## src/rtl/select_sequencer_if.sv

```systemverilog
// Decode handshake and operand-stack bus for select_sequencer.
// The master modport is the sequencer side; slave is the decode/stack side.
interface select_sequencer_if #(
  parameter int STACK_ADDR = 4,
  parameter int DATA_W     = 64
);
  logic                  op_valid;
  logic                  op_ready;
  logic [7:0]            opcode;
  logic                  done;
  logic [2:0]            trap;
  logic [STACK_ADDR:0]   stack_size;
  logic                  stack_pop;
  logic [DATA_W-1:0]     stack_dout;
  logic                  stack_push;
  logic [DATA_W-1:0]     stack_din;

  modport master (
    input  op_valid, opcode, stack_size, stack_dout,
    output op_ready, done, trap, stack_pop, stack_push, stack_din
  );

  modport slave (
    output op_valid, opcode, stack_size, stack_dout,
    input  op_ready, done, trap, stack_pop, stack_push, stack_din
  );
endinterface

```

## src/rtl/select_sequencer.sv

```systemverilog
// Sequencer for the WebAssembly drop (0x1A) and select (0x1B) operators on the operand stack.
// Optional macro SELECT_TRAP_CLEAR_EN adds a trap_clear input that leaves the sticky TRAP state.
module select_sequencer #(
  parameter int STACK_ADDR = 4,
  parameter int DATA_W     = 64
) (
  input  logic clk,
  input  logic reset,
`ifdef SELECT_TRAP_CLEAR_EN
  input  logic trap_clear,
`endif
  select_sequencer_if.master bus
);
  localparam logic [7:0] OP_DROP   = 8'h1A;
  localparam logic [7:0] OP_SELECT = 8'h1B;

  typedef enum logic [2:0] {
    IDLE, CHECK, POP_V2, POP_V1, LATCH_V1, PUSH, DROP_WAIT, TRAP
  } state_t;

  state_t              state_q, state_d;
  logic [7:0]          opcode_q, opcode_d;
  logic [31:0]         cond_q, cond_d;
  logic [DATA_W-1:0]   v1_q, v1_d;
  logic [DATA_W-1:0]   v2_q, v2_d;
  logic [2:0]          trap_q, trap_d;
  logic                done_q, done_d;
  logic                push_q, push_d;
  logic                ready_q, ready_d;
  logic                pop;
  logic                is_drop, is_select, underflow;

  assign is_drop   = (opcode_q == OP_DROP);
  assign is_select = (opcode_q == OP_SELECT);
  assign underflow = (is_select && (bus.stack_size < (STACK_ADDR+1)'(3))) ||
                     (is_drop   && (bus.stack_size < (STACK_ADDR+1)'(1)));

  // The condition is an i32, so only its low word is kept.
  always_comb begin
    state_d  = state_q;
    opcode_d = opcode_q;
    cond_d   = cond_q;
    v1_d     = v1_q;
    v2_d     = v2_q;
    trap_d   = trap_q;
    done_d   = 1'b0;
    push_d   = 1'b0;
    ready_d  = 1'b0;
    pop      = 1'b0;
    case (state_q)
      IDLE: begin
        ready_d = 1'b1;
        if (bus.op_valid) begin
          opcode_d = bus.opcode;
          ready_d  = 1'b0;
          state_d  = CHECK;
        end
      end
      CHECK: begin
        if (!is_drop && !is_select) begin
          trap_d  = 3'd5;
          state_d = TRAP;
        end else if (underflow) begin
          trap_d  = 3'd3;
          state_d = TRAP;
        end else begin
          pop = 1'b1;
          if (is_drop) begin
            done_d  = 1'b1;
            state_d = DROP_WAIT;
          end else begin
            state_d = POP_V2;
          end
        end
      end
      DROP_WAIT: begin
        ready_d = 1'b1;
        state_d = IDLE;
      end
      POP_V2: begin
        cond_d  = bus.stack_dout[31:0];
        pop     = 1'b1;
        state_d = POP_V1;
      end
      POP_V1: begin
        v2_d    = bus.stack_dout;
        pop     = 1'b1;
        state_d = LATCH_V1;
      end
      LATCH_V1: begin
        v1_d    = bus.stack_dout;
        push_d  = 1'b1;
        done_d  = 1'b1;
        state_d = PUSH;
      end
      PUSH: begin
        ready_d = 1'b1;
        state_d = IDLE;
      end
      TRAP: begin
`ifdef SELECT_TRAP_CLEAR_EN
        if (trap_clear) begin
          trap_d  = 3'd0;
          ready_d = 1'b1;
          state_d = IDLE;
        end
`endif
      end
      default: begin
        ready_d = 1'b1;
        state_d = IDLE;
      end
    endcase
  end

  always_ff @(posedge clk or negedge reset) begin
    if (!reset) begin
      state_q  <= IDLE;
      opcode_q <= '0;
      cond_q   <= '0;
      v1_q     <= '0;
      v2_q     <= '0;
      trap_q   <= '0;
      done_q   <= 1'b0;
      push_q   <= 1'b0;
      ready_q  <= 1'b1;
    end else begin
      state_q  <= state_d;
      opcode_q <= opcode_d;
      cond_q   <= cond_d;
      v1_q     <= v1_d;
      v2_q     <= v2_d;
      trap_q   <= trap_d;
      done_q   <= done_d;
      push_q   <= push_d;
      ready_q  <= ready_d;
    end
  end

  // Pop in CHECK depends on stack_size seen that same cycle, so it stays combinational.
  assign bus.stack_pop  = pop;
  assign bus.stack_push = push_q;
  assign bus.done       = done_q;
  assign bus.trap       = trap_q;
  assign bus.op_ready   = ready_q;
  assign bus.stack_din  = (state_q == PUSH) ? ((cond_q != 32'd0) ? v1_q : v2_q) : '0;
endmodule

```

## src/flat_wrapper.sv

```systemverilog
// flat-port wrapper written by rule: the top's interface ports become plain ports
module select_sequencer_flat 
#(
  parameter int STACK_ADDR = 4,
  parameter int DATA_W     = 64
)
  (clk, reset, bus_op_valid, bus_opcode, bus_stack_size, bus_stack_dout, bus_op_ready, bus_done, bus_trap, bus_stack_pop, bus_stack_push, bus_stack_din);
  select_sequencer_if #(.STACK_ADDR(STACK_ADDR), .DATA_W(DATA_W)) bus_i ();
  input  logic clk;
  input  logic reset;
  input wire logic [$bits(bus_i.op_valid)-1:0] bus_op_valid;
  input wire logic [$bits(bus_i.opcode)-1:0] bus_opcode;
  input wire logic [$bits(bus_i.stack_size)-1:0] bus_stack_size;
  input wire logic [$bits(bus_i.stack_dout)-1:0] bus_stack_dout;
  output wire logic [$bits(bus_i.op_ready)-1:0] bus_op_ready;
  output wire logic [$bits(bus_i.done)-1:0] bus_done;
  output wire logic [$bits(bus_i.trap)-1:0] bus_trap;
  output wire logic [$bits(bus_i.stack_pop)-1:0] bus_stack_pop;
  output wire logic [$bits(bus_i.stack_push)-1:0] bus_stack_push;
  output wire logic [$bits(bus_i.stack_din)-1:0] bus_stack_din;
  assign bus_i.op_valid = bus_op_valid;
  assign bus_i.opcode = bus_opcode;
  assign bus_i.stack_size = bus_stack_size;
  assign bus_i.stack_dout = bus_stack_dout;
  assign bus_op_ready = bus_i.op_ready;
  assign bus_done = bus_i.done;
  assign bus_trap = bus_i.trap;
  assign bus_stack_pop = bus_i.stack_pop;
  assign bus_stack_push = bus_i.stack_push;
  assign bus_stack_din = bus_i.stack_din;
  select_sequencer #(.STACK_ADDR(STACK_ADDR), .DATA_W(DATA_W)) u_core (.clk(clk), .reset(reset), .bus(bus_i));
endmodule
```

## config.mk

```make
export PLATFORM = asap7
export DESIGN_NAME = select_sequencer_flat
export DESIGN_NICKNAME = d
export VERILOG_FILES = /design/src/rtl/select_sequencer_if.sv /design/src/rtl/select_sequencer.sv /design/src/flat_wrapper.sv
export SDC_FILE = /design/constraint.sdc
export NUM_CORES = 1
export LEC_CHECK = 0
export BUFFER_PORTS_ARGS = -buffer_cell BUFx2_ASAP7_75t_R
export CORE_MARGIN = 1
export CORE_UTILIZATION = 52
export CORNER = BC
export DETAILED_ROUTE_END_ITERATION = 6
export HOLD_SLACK_MARGIN = 10.0
export PLACE_DENSITY = 0.86
export SLEW_MARGIN = 20
export SYNTH_ARGS = -nofsm -noshare
export SYNTH_HDL_FRONTEND = slang
export SYNTH_SLANG_ARGS = --single-unit
```

## constraint.sdc

```tcl
# times in ps, capacitances in fF
create_clock -name clk -period 170 [get_ports clk]
set_input_delay 17 -clock clk [delete_from_list [all_inputs] [get_ports clk]]
set_output_delay 17 -clock clk [all_outputs]
set_load 1 [all_outputs]
```

=== Yosys cells after proc, flatten, opt, wreduce, memory -nomap -nowiden ===
Cells that the tools add are included.

* Register bits: 177
* Bits of input ports: 80
* Logic and storage cells: 54

* Magnitude comparators: 2
* Eq/ne operators: 9
* Multiplexer cells: 19
* Reductions and logical operators: 15

{| class="wikitable"
|+ Operator list
! operator !! number
|-
| $mux W64 || 2
|-
| $reduce_bool A32 Y1 || 1
|-
| $mux W3 || 6
|-
| $pmux W3 S6 || 1
|-
| $eq A8 B5 Y1 const B || 2
|-
| $eq A3 B3 Y1 const B || 3
|-
| $mux W1 || 7
|-
| $eq A3 B2 Y1 const B || 2
|-
| $pmux W1 S2 || 3
|-
| $reduce_and A2 Y1 || 3
|-
| $reduce_bool A6 Y1 || 1
|-
| $lt A5 B1 Y1 const B || 1
|-
| $lt A5 B2 Y1 const B || 1
|-
| $reduce_or A2 Y1 || 2
|-
| $eq A3 B1 Y1 const B || 1
|-
| $logic_and A1 B1 Y1 || 3
|-
| $logic_not A3 Y1 || 1
|-
| $logic_not A1 Y1 || 2
|-
| $ne A2 B2 Y1 const B || 1
|-
| $reduce_bool A2 Y1 || 1
|-
| $logic_or A1 B1 Y1 || 1
|}

=== Depth between registers and ports, before layout ===
Gate-level depths: netlist of the first run.

* Depth after elaboration: 6
* Depth in mapped cells: 7
* Mapped depth without buffers: 4

=== Least setup slack after synthesis of the first run ===
Ideal clock, no wire load.

* Path type: register to output
* From: register u_core.cond_q[9]
* To: output port bus_stack_din[10]
* Data arrival time: 163.7 ps
* Data required time: 153.0 ps
* Setup slack: -10.7 ps
* Cell stages (with the launch flop): 7
* Path buffers: 2
* Path through: DFFASRHQNx1 -> AND4x2 -> AND2x2 -> AND4x1 -> BUFx6f -> BUFx6f -> OA211x2

* Longest elaborated chain between the ends: 3

{| class="wikitable"
|+ RTL lines
! item !! RTL line !! RTL
|-
| from (decl) || select_sequencer.sv:23 || <nowiki>logic [31:0] cond_q, cond_d;</nowiki>
|-
| from (signal assigned) || select_sequencer.sv:130 || <nowiki>cond_q <= cond_d;</nowiki>
|-
| $reduce_bool A32 Y1 || select_sequencer.sv:146 || <nowiki>assign bus.stack_din = (state_q == PUSH) ? ((cond_q != 32'd0) ? v1_q : v2_q) : '0;</nowiki>
|-
| $mux W64 (2 in series) || select_sequencer.sv:146 ||
|-
| to (decl) || flat_wrapper.sv:20 || <nowiki>output wire logic [$bits(bus_i.stack_din)-1:0] bus_stack_din;</nowiki>
|}

Every way passes these cells.

=== Final worst setup path of the first run ===
* From: register u_core.cond_q[9]
* To: output port bus_stack_din[62]

Same word-level chain as after synthesis.

==> results of run 1 <==
[cells in the mapped netlist]
library cell | number | area (um^2)
OR3x1 | 4 | 0.350
TIEHIx1 | 1 | 0.0437
BUFx6f | 7 | 1.02
XOR2x2 | 1 | 0.160
BUFx3 | 19 | 1.66
AND5x1 | 1 | 0.117
DFFASRHQNx1 | 177 | 67.1
NOR3x1 | 2 | 0.321
OR5x1 | 64 | 7.46
NAND2x1 | 4 | 0.350
AND3x1 | 67 | 5.86
OR4x1 | 1 | 0.102
NOR2x1 | 105 | 9.19
OA211x2 | 65 | 7.58
AND4x2 | 5 | 0.583
AO221x1 | 1 | 0.146
OR2x2 | 2 | 0.175
AND2x2 | 6 | 0.525
BUFx2 | 54 | 3.94
NAND2x2 | 4 | 0.583
AND4x1 | 7 | 0.714
AOI21x1 | 2 | 0.233
AO31x2 | 1 | 0.233
AO21x1 | 174 | 15.2
OA21x2 | 3 | 0.306
BUFx4f | 4 | 0.467
INVx1 | 141 | 6.17
[power groups by stage]
stage / combinational, mW / clock (mW) / sequential [mW]
final: 0.295 / 1.33 / 0.879
after global routing: 0.307 / 1.36 / 0.878
after CTS: 0.271 / 1.31 / 0.880
after detailed placement: 0.137 / 0 / 0.901
after global placement: 0.137 / 0 / 0.901
after floorplan: 0.0388 / 0 / 0.901
[sequential cells by signal, summed over array words and instances, names as in the netlist]
name and flops:
u_core.opcode_q 8, u_core.v1_q 64, u_core.cond_q 32, u_core.state_q 3
u_core.bus.trap 3, u_core.bus.done 1, u_core.bus.stack_push 1, u_core.v2_q 64
u_core.bus.op_ready 1
[area by class of cell]
class / instances / area, um^2 / share of cell area
Sequential cell: 177 / 67.1 / 0.345
Multi-Input combinational cell: 523 / 53.3 / 0.274
Timing Repair Buffer: 586 / 51.8 / 0.266
Tie cell: 177 / 7.74 / 0.0398
Inverter: 141 / 6.20 / 0.0319
Clock buffer: 23 / 4.33 / 0.0223
Tap cell: 116 / 3.38 / 0.0174
Clock inverter: 7 / 0.612 / 0.00315
[kinds of logic (layout without fill, tap and decap cells)]
kind of cell / count (synthesis) / in the layout / share of synthesized area
AND/OR/NAND/NOR: 272 / 276 / 0.202
buffers and inverters: 225 / 757 / 0.101
XOR/XNOR: 1 / 1 / 0.00123
AO/OA/AOI/OAI: 246 / 246 / 0.182
other: 1 / 177 / 0.000335
flip-flops: 177 / 177 / 0.514
[per-stage QoR]
| stage | hold WS (ps) | power (mW) | instances | utilization | setup WS, ps |
|---|---|---|---|---|---|
| final | 13.3 | 2.50 | 1750 | 0.785 | -107 |
| after CTS | -19.2 | 2.47 | 1684 | 0.738 | -101 |
| after global routing | 11.3 | 2.55 | 1750 | 0.785 | -113 |
| after detailed placement | 31.0 | 1.04 | 1370 | 0.629 | -36.4 |
| after floorplan | -8.79 | 0.940 | 1098 | - | -10.4 |
| after global placement | 31.9 | 1.04 | 1370 | 0.629 | -33.4 |
[per-layer routing]
layer,vias up,wire length [um],track usage
M7,-,8,0.00265
M6,4,1,0
M5,4,138,0.0362
M4,144,585,0.0304
M3,1377,2220,0.303
M2,6663,1140,0.297
M1,4389,-,-
[worst reg2reg max path, stage delays in order, from the launching register on]
cell         delay (ps)
DFFASRHQNx1          44
BUFx3                17
BUFx6f               14
NOR2x2               21
BUFx6f               20
NAND2x2              18
BUFx6f               20
AO21x1               16
[repair_timing]
item                                    4_1_cts  5_1_grt
endpoints found under the setup margin       81      159
pin swaps                                     2       79
gates cloned                                  3       30
hold endpoints to repair                    249       19
resized for setup                            66      139
setup buffers                                 1       18
hold buffers                                281       19
[cell usage in the layout, fill, tap and decap left out, types with 5 or more instances in the layout]
cell           n
BUFx2        388
DFFASRHQNx1  177
TIEHIx1      177
AO21x1       174
INVx1        139
BUFx3        119
NOR2x1        73
AND3x1        65
OA211x2       65
OR5x1         64
BUFx6f        57
NOR2x2        32
BUFx10        16
BUFx12f       15
BUFx4f         7
AND4x1         6
AND4x2         6
NAND2x2        6
AND3x4         5
[path summary, 6_finish.rpt]
check	startpoint	endpoint	slack, ps
worst max-delay path	u_core.cond_q[9]	bus_stack_din[62]	-107
worst min-delay path	bus_stack_size[4]	u_core.state_q[2]	13
worst max register to register	u_core.state_q[0]	u_core.v2_q[35]	-17
worst min register to register	u_core.bus.trap[0]	u_core.bus.trap[0]	40
max in group asynchronous	reset	u_core.bus.op_ready	57
min in group asynchronous	reset	u_core.v1_q[56]	23
==> results.cfg, run 1 <==
[global_routing]
overflow = 0
grt_max_degree = 43
grt_pass1_wl_um = 5670
grtUsageTotal = 0.137
grt_pass1_vias = 11100

[yosys]
synthCells = 922
ys_types = 27
synth-seq-area-share = 0.514
syn_area_um2 = 131
ys_ff_latch = 177
syn_avg_cell_area_um2 = 0.142
synth_warnings = 1

[critical_path]
path_max_fanout = 7
crit_required_ps = 153
crit_slowest_cell = DFFASRHQNx1
cp-end-kind = output pin
path_buf_inv = 3
critical_path_arrival_ps = 260
reg2reg_depth = 7
start_kind = register
cp.depth = 7
crit_family = simple AND/OR/NAND/NOR gates
cp_slowest_stage_delay_ps = 44
critPathKind = reg2out
cp_cell_sequence = AND4x2, AND2x2, AND4x2, BUFx6f, BUFx6f, OA211x2, BUFx3

[final_layout]
drive_gt1_frac = 0.456
syn2layout_area_growth_pct = 48.9
nFillCells = 885
fin_nets = 1703
antenna_cells = 0
final_area_um2 = 194

[power]
power-per-cell-area_nw_per_um2 = 12900
power.internal_mw = 1.76
power.share.combinational = 0.118
power_frac_seq = 0.352
p_sw_mw = 0.744
peakVddDrop_v = 0.00744
swShare = 0.298
leakagePower_nw = 133
p_clk_frac = 0.531

[floorplanning]
die-area_um2 = 319
die_w_um = 17.8
fp.dieH_um = 17.8
initial_core_util = 0.527
pin_count = 151
core-area_um2 = 248
rows = 58

[clocking]
numCtsBuffers = 17
clkSinkCount = 177
cts_tree = done
insertion_delay_ps = 62
clkTransAtPathRegs_ps = 14
cts.path.max_buffers = 2
htree_levels = 4
cts_root_buf = BUFx4

[route]
drc = 0
vias = 12600
wl_per_cell_um = 2.34
ant_nets = 0
viasPerCell = 7.19
drt_wl_total_um = 4100
dr.first_iter.drc_count = 312
dr.pass1.iters = 4

[timing]
worstMarginPinSlew_ps = 136
finalCriticalPeriod_ps = 277
fmax_mhz = 3610
fin_crit_sh = 1.63
worst_slack_ps = -107
timing.final.hold_violations = 0
setup_tns_ps = -8125
slew_headroom = 0.574
report.final.slew_viol_count = 0
finalClockSkew_ps = 3.82
rsz0062_at_grt = yes
setup_viol = 224

[placement]
port_buffers = 150
place.gp.congestion = 0.573
dpl_cell_area_um2 = 156
dpl.hpwl_um = 2050

[run_status]
violations = negative setup slack
status = finished, violations left

[flow_run]
cap_violations = 0

[min_path]
hold_path_depth = 5
hp-class = in2reg
Power figures use the tool's default switching activity.
==> run 2: changes to the inputs <==
--- a/config.mk
+++ b/config.mk
@@ -5,13 +5,14 @@
 export SDC_FILE = /design/constraint.sdc
 export NUM_CORES = 1
 export LEC_CHECK = 0
+export ABC_AREA = 1
 export BUFFER_PORTS_ARGS = -buffer_cell BUFx2_ASAP7_75t_R
 export CORE_MARGIN = 1
-export CORE_UTILIZATION = 52
+export CORE_UTILIZATION = 53
 export CORNER = BC
 export DETAILED_ROUTE_END_ITERATION = 6
 export HOLD_SLACK_MARGIN = 10.0
-export PLACE_DENSITY = 0.86
+export PLACE_DENSITY = 0.87
 export SLEW_MARGIN = 20
 export SYNTH_ARGS = -nofsm -noshare
 export SYNTH_HDL_FRONTEND = slang
==> results.cfg, run 2 <==
[run_status]
status = finished, violations left
violations = negative setup slack

[final_layout]
syn2layout_area_growth_pct = 48.5
top_regs = u_core.v1_q x64, u_core.v2_q x64, u_core.cond_q x32
antenna_cells = 0
drive_gt1_frac = 0.405
final_common_cell = BUFx2
final_cell_mix = BUFx2, DFFASRHQNx1, TIEHIx1, AO21x1, INVx1
fin_nets = 1786
utilization = 0.805

[floorplanning]
fp.dieH_um = 18.2
die_w_um = 18.2
rows = 59
core-area_um2 = 257
pin_count = 151
initial_core_util = 0.542
die-area_um2 = 332

[clocking]
cts.path.max_buffers = 2
insertion_delay_ps = 65
cts_root_buf = BUFx4
clkTransAtPathRegs_ps = 15
cts_tree = done
htree_levels = 4
clkSinkCount = 177
numCtsBuffers = 17

[route]
drc = 0
dr.first_iter.drc_count = 297
viasPerCell = 6.99
vias = 12800
drt_wl_total_um = 4260
ant_nets = 0
dr.pass1.iters = 4
wl_per_cell_um = 2.32

[critical_path]
path_buf_inv = 2
cp_slowest_stage_delay_ps = 44
critical_path_arrival_ps = 278
crit_required_ps = 153
start_kind = register
crit_slowest_cell = DFFASRHQNx1
crit_family = simple AND/OR/NAND/NOR gates
cp-end-kind = output pin
path_max_fanout = 30
critPathKind = reg2out
cp_cell_sequence = AND4x1, NAND2x1, NOR2x2, BUFx10, NAND3x1, AOI21x1, BUFx3

[yosys]
ys_top_cells_by_area = DFFASRHQNx1, AO21x1, AND3x1, NAND3x1, AOI21x1
synth-seq-area-share = 0.481
synth_top_cell_by_area = DFFASRHQNx1
ys_types = 22
syn_area_um2 = 139
synth-main-ff-cell = DFFASRHQNx1
syn_avg_cell_area_um2 = 0.140
synthArstFlopShare = 1.00
synthCells = 995
ys_ff_latch = 177
synth_warnings = 1
synth.top_cells.by_count = DFFASRHQNx1, AO21x1, INVx1
yosysMostFrequentCell = DFFASRHQNx1
synthDominantCellAreaShare = 0.481

[power]
leakagePower_nw = 119
power-per-cell-area_nw_per_um2 = 44800
power_mw = 9.27
peakVddDrop_v = 0.0167

[timing]
slew_headroom = 0.654
fin_crit_sh = 1.73
timing.final.hold_violations = 0
fmax_mhz = 3390
finalCriticalPeriod_ps = 295
timing.hold.ws_ps = 10.5
worstMarginPinSlew_ps = 111
report.final.slew_viol_count = 0
rsz0062_at_grt = yes
worst_slack_ps = -125
setup_tns_ps = -8673
setup_viol = 240
finalClockSkew_ps = 4.63

[placement]
place.gp.congestion = 0.562
port_buffers = 150
dpl.hpwl_um = 2200

[global_routing]
grtUsageTotal = 0.138
grt_max_degree = 36
grt_pass1_wl_um = 5850
grt_pass1_vias = 11500
overflow = 0

[flow_run]
cap_violations = 0

[min_path]
hp-class = in2reg
run 2: final cells by class:
class / instances / area (um^2)
Timing Repair Buffer: 593 / 54.3
Clock buffer: 19 / 3.62
Tie cell: 177 / 7.74
Multi-Input combinational cell: 593 / 62.4
Fill cell: 910 / 50.2
Inverter: 146 / 6.49
Tap cell: 118 / 3.44
Timing Repair inverter: 1 / 0.0875
Sequential cell: 177 / 67.1
Clock inverter: 13 / 1.85
run 2: worst paths after layout:
kind,from,to,slack [ps],cells past startpoint
setup / recovery,u_core.cond_q[23],bus_stack_din[9],-125,7
hold / removal,bus_stack_dout[56],u_core.v1_q[56],10,6
setup reg to reg,u_core.state_q[1],u_core.v2_q[29],-26,8
hold reg to reg,u_core.bus.trap[0],u_core.bus.trap[0],39,1
max in group asynchronous,reset,u_core.bus.op_ready,78,5
min in group asynchronous,reset,u_core.v1_q[15],14,5
run 2: worst register-to-register path, stage by stage, from the launching register on:
cell and delay, ps:
DFFASRHQNx1 47, BUFx6f 18, BUFx12f 13, NOR2x2 19, BUFx6f 21, BUFx6f 14, BUFx6f 14, AND3x1 20
AO21x1 15
run 2: metrics by stage:
step | area, um^2 | instances | setup WS (ps)
final | 207 | 1837 | -125
after global routing | 207 | 1837 | -120
after CTS | 194 | 1781 | -93.7
after detailed placement | 167 | 1471 | -24.8
after global placement | 167 | 1471 | -24.2
after floorplan | 147 | 1171 | -1.48
run 2: timing repair:
item,CTS,global route
cloned,6,20
hold buffers,264,11
setup buffers,10,40
endpoints found under the hold margin,335,11
gates resized for setup,30,175
pin swaps,9,74
setup endpoints to repair,124,150
run 2: per-layer routing:
metal  track usage  routed length, um  up-vias
M1               -                  -     4479
M2           0.304               1190     6859
M3           0.305               2260     1362
M4          0.0351                663      145
M5          0.0300                142        0
M6        0.000380                  0        0
M7               0                  0        -
run 2: cell families (layout without fill, tap and decap cells):
| family | count (synthesis) | after routing | synth area share |
|---|---|---|---|
| AOI/OAI and AO/OA | 241 | 241 | 0.167 |
| buffers and inverters | 226 | 772 | 0.0954 |
| DFF | 177 | 177 | 0.481 |
| other | 1 | 177 | 0.000314 |
| and+or+nand+nor | 350 | 352 | 0.256 |
run 2: report_power, final:
group | switching [mW] | total, mW | internal, mW
sequential | 0.289 | 2.86 | 2.57
clock | 0.671 | 1.31 | 0.642
combinational | 2.60 | 5.10 | 2.50
==> run 3: changes to the inputs <==
--- a/config.mk
+++ b/config.mk
@@ -5,14 +5,14 @@
 export SDC_FILE = /design/constraint.sdc
 export NUM_CORES = 1
 export LEC_CHECK = 0
-export ABC_AREA = 1
 export BUFFER_PORTS_ARGS = -buffer_cell BUFx2_ASAP7_75t_R
 export CORE_MARGIN = 1
-export CORE_UTILIZATION = 53
+export CORE_UTILIZATION = 52
 export CORNER = BC
 export DETAILED_ROUTE_END_ITERATION = 6
+export GPL_TIMING_DRIVEN = 0
 export HOLD_SLACK_MARGIN = 10.0
-export PLACE_DENSITY = 0.87
+export PLACE_DENSITY = 0.86
 export SLEW_MARGIN = 20
 export SYNTH_ARGS = -nofsm -noshare
 export SYNTH_HDL_FRONTEND = slang
==> results.cfg, run 3 (same netlist as run 1, synthesis figures left out) <==
[floorplanning]
fp.dieH_um = 17.8
pin_count = 151
die_w_um = 17.8
die-area_um2 = 319
initial_core_util = 0.527
core-area_um2 = 248
rows = 58

[power]
peakVddDrop_v = 0.00757
power.internal_mw = 1.76
power_frac_seq = 0.348
p_clk_frac = 0.536
leakagePower_nw = 133
power-per-cell-area_nw_per_um2 = 12900
swShare = 0.304
p_sw_mw = 0.767
power.share.combinational = 0.116

[final_layout]
final_common_cell = BUFx2
fin_nets = 1713
multi_input_area_um2 = 51.6
layout.cells.non_filler = 1761
syn2layout_area_growth_pct = 49.5
nFillCells = 988
utilization = 0.788
antenna_cells = 0
top_regs = u_core.v1_q x64, u_core.v2_q x64, u_core.cond_q x32
final_cell_mix = BUFx2, DFFASRHQNx1, TIEHIx1, AO21x1, INVx1
ff_latch_area_um2 = 67.1
drive_gt1_frac = 0.443

[timing]
timing.final.hold_violations = 0
setup_tns_ps = -10106
setup_viol = 238
timing.hold.ws_ps = 9.59
worst_slack_ps = -114
worstMarginPinSlew_ps = 158
fmax_mhz = 3520
fin_crit_sh = 1.67
finalCriticalPeriod_ps = 284
report.final.slew_viol_count = 0
rsz0062_at_grt = yes
slew_headroom = 0.506
finalClockSkew_ps = 4.38

[route]
viasPerCell = 7.11
dr.pass1.iters = 4
wl_per_cell_um = 2.24
drc = 0
vias = 12500
ant_nets = 0
drt_wl_total_um = 3940
dr.first_iter.drc_count = 428

[critical_path]
start_kind = register
cp-end-kind = output pin
crit_family = simple AND/OR/NAND/NOR gates
cp_slowest_stage_delay_ps = 45
critical_path_arrival_ps = 267
path_max_fanout = 7
cp_cell_sequence = AND4x2, NAND2x2, BUFx3, OR5x1, OA211x2, BUFx2
path_buf_inv = 2
crit_required_ps = 153
crit_slowest_cell = DFFASRHQNx1
critPathKind = reg2out

[clocking]
clkTransAtPathRegs_ps = 20
clkSinkCount = 177
cts_tree = done
insertion_delay_ps = 63
numCtsBuffers = 17
cts.path.max_buffers = 2
cts_root_buf = BUFx4
htree_levels = 4

[placement]
place_inst = 1366
port_buffers = 150
place.gp.congestion = 0.550
dpl.hpwl_um = 2120

[global_routing]
grtUsageTotal = 0.145
use_m4 = 0.0289
grt_use_m2 = 0.319
m3_usage = 0.328
grt_pass1_vias = 11500
grt_max_degree = 75
gr-max-usage-layer = M3
overflow = 0
grt_pass1_wl_um = 5980

[flow_run]
cap_violations = 0

[min_path]
hp-class = in2async

[run_status]
violations = negative setup slack
status = finished, violations left
-- run 3: metrics by stage --
| step | total power, mW | setup slack [ps] | area, um^2 |
|---|---|---|---|
| 2_1_floorplan | 0.940 | -10.4 | 138 |
| 3_3_place_gp | 1.03 | -136 | 153 |
| 3_5_place_dp | 1.04 | -41.2 | 153 |
| 4_1_cts | 2.51 | -107 | 191 |
| 5_1_grt | 2.58 | -118 | 195 |
| 6_report | 2.53 | -114 | 195 |
-- run 3: power by group through the flow --
stage          Combinational, mW  Sequential (mW)  Clock [mW]
2_1_floorplan             0.0388            0.901           0
3_3_place_gp               0.127            0.903           0
3_5_place_dp               0.134            0.901           0
4_1_cts                    0.278            0.879        1.35
5_1_grt                    0.307            0.878        1.40
6_report                   0.294            0.878        1.35
-- run 3: worst min-delay path, delay by kind of cell --
family / cells / cell delay [ps]
buffers and inverters: 4 / 87
-- run 3: repair_timing --
item,CTS,global route
resized for setup,202,72
cloned,20,6
hold endpoints to repair,349,3
setup endpoints to repair,224,236
setup buffers,27,15
pin swaps,42,49
hold buffers,291,6
-- run 3: cell type report --
cell class | instances | share of cell area
Sequential cell | 177 | 0.344
Multi-Input combinational cell | 525 | 0.264
Timing Repair Buffer | 511 | 0.215
Buffer | 83 | 0.0621
Tie cell | 177 | 0.0397
Inverter | 141 | 0.0318
Clock buffer | 22 | 0.0218
Tap cell | 116 | 0.0173
Clock inverter | 9 | 0.00433
-- run 3: layer usage --
metal	vias up	wire [um]
M7	-	0
M6	0	0
M5	0	112
M4	141	526
M3	1291	2110
M2	6681	1190
M1	4409	-
-- run 3: worst paths after layout --
path	start	to	slack, ps	cells after the start
setup / recovery	u_core.cond_q[6]	bus_stack_din[34]	-114	6
hold / removal	reset	u_core.v1_q[49]	10	4
max in group asynchronous	reset	u_core.v2_q[6]	46	5
setup reg to reg	u_core.state_q[0]	u_core.v1_q[42]	-32	9
hold reg to reg	u_core.bus.trap[0]	u_core.bus.trap[0]	39	1
min in group clk	bus_stack_dout[52]	u_core.v1_q[52]	12	6
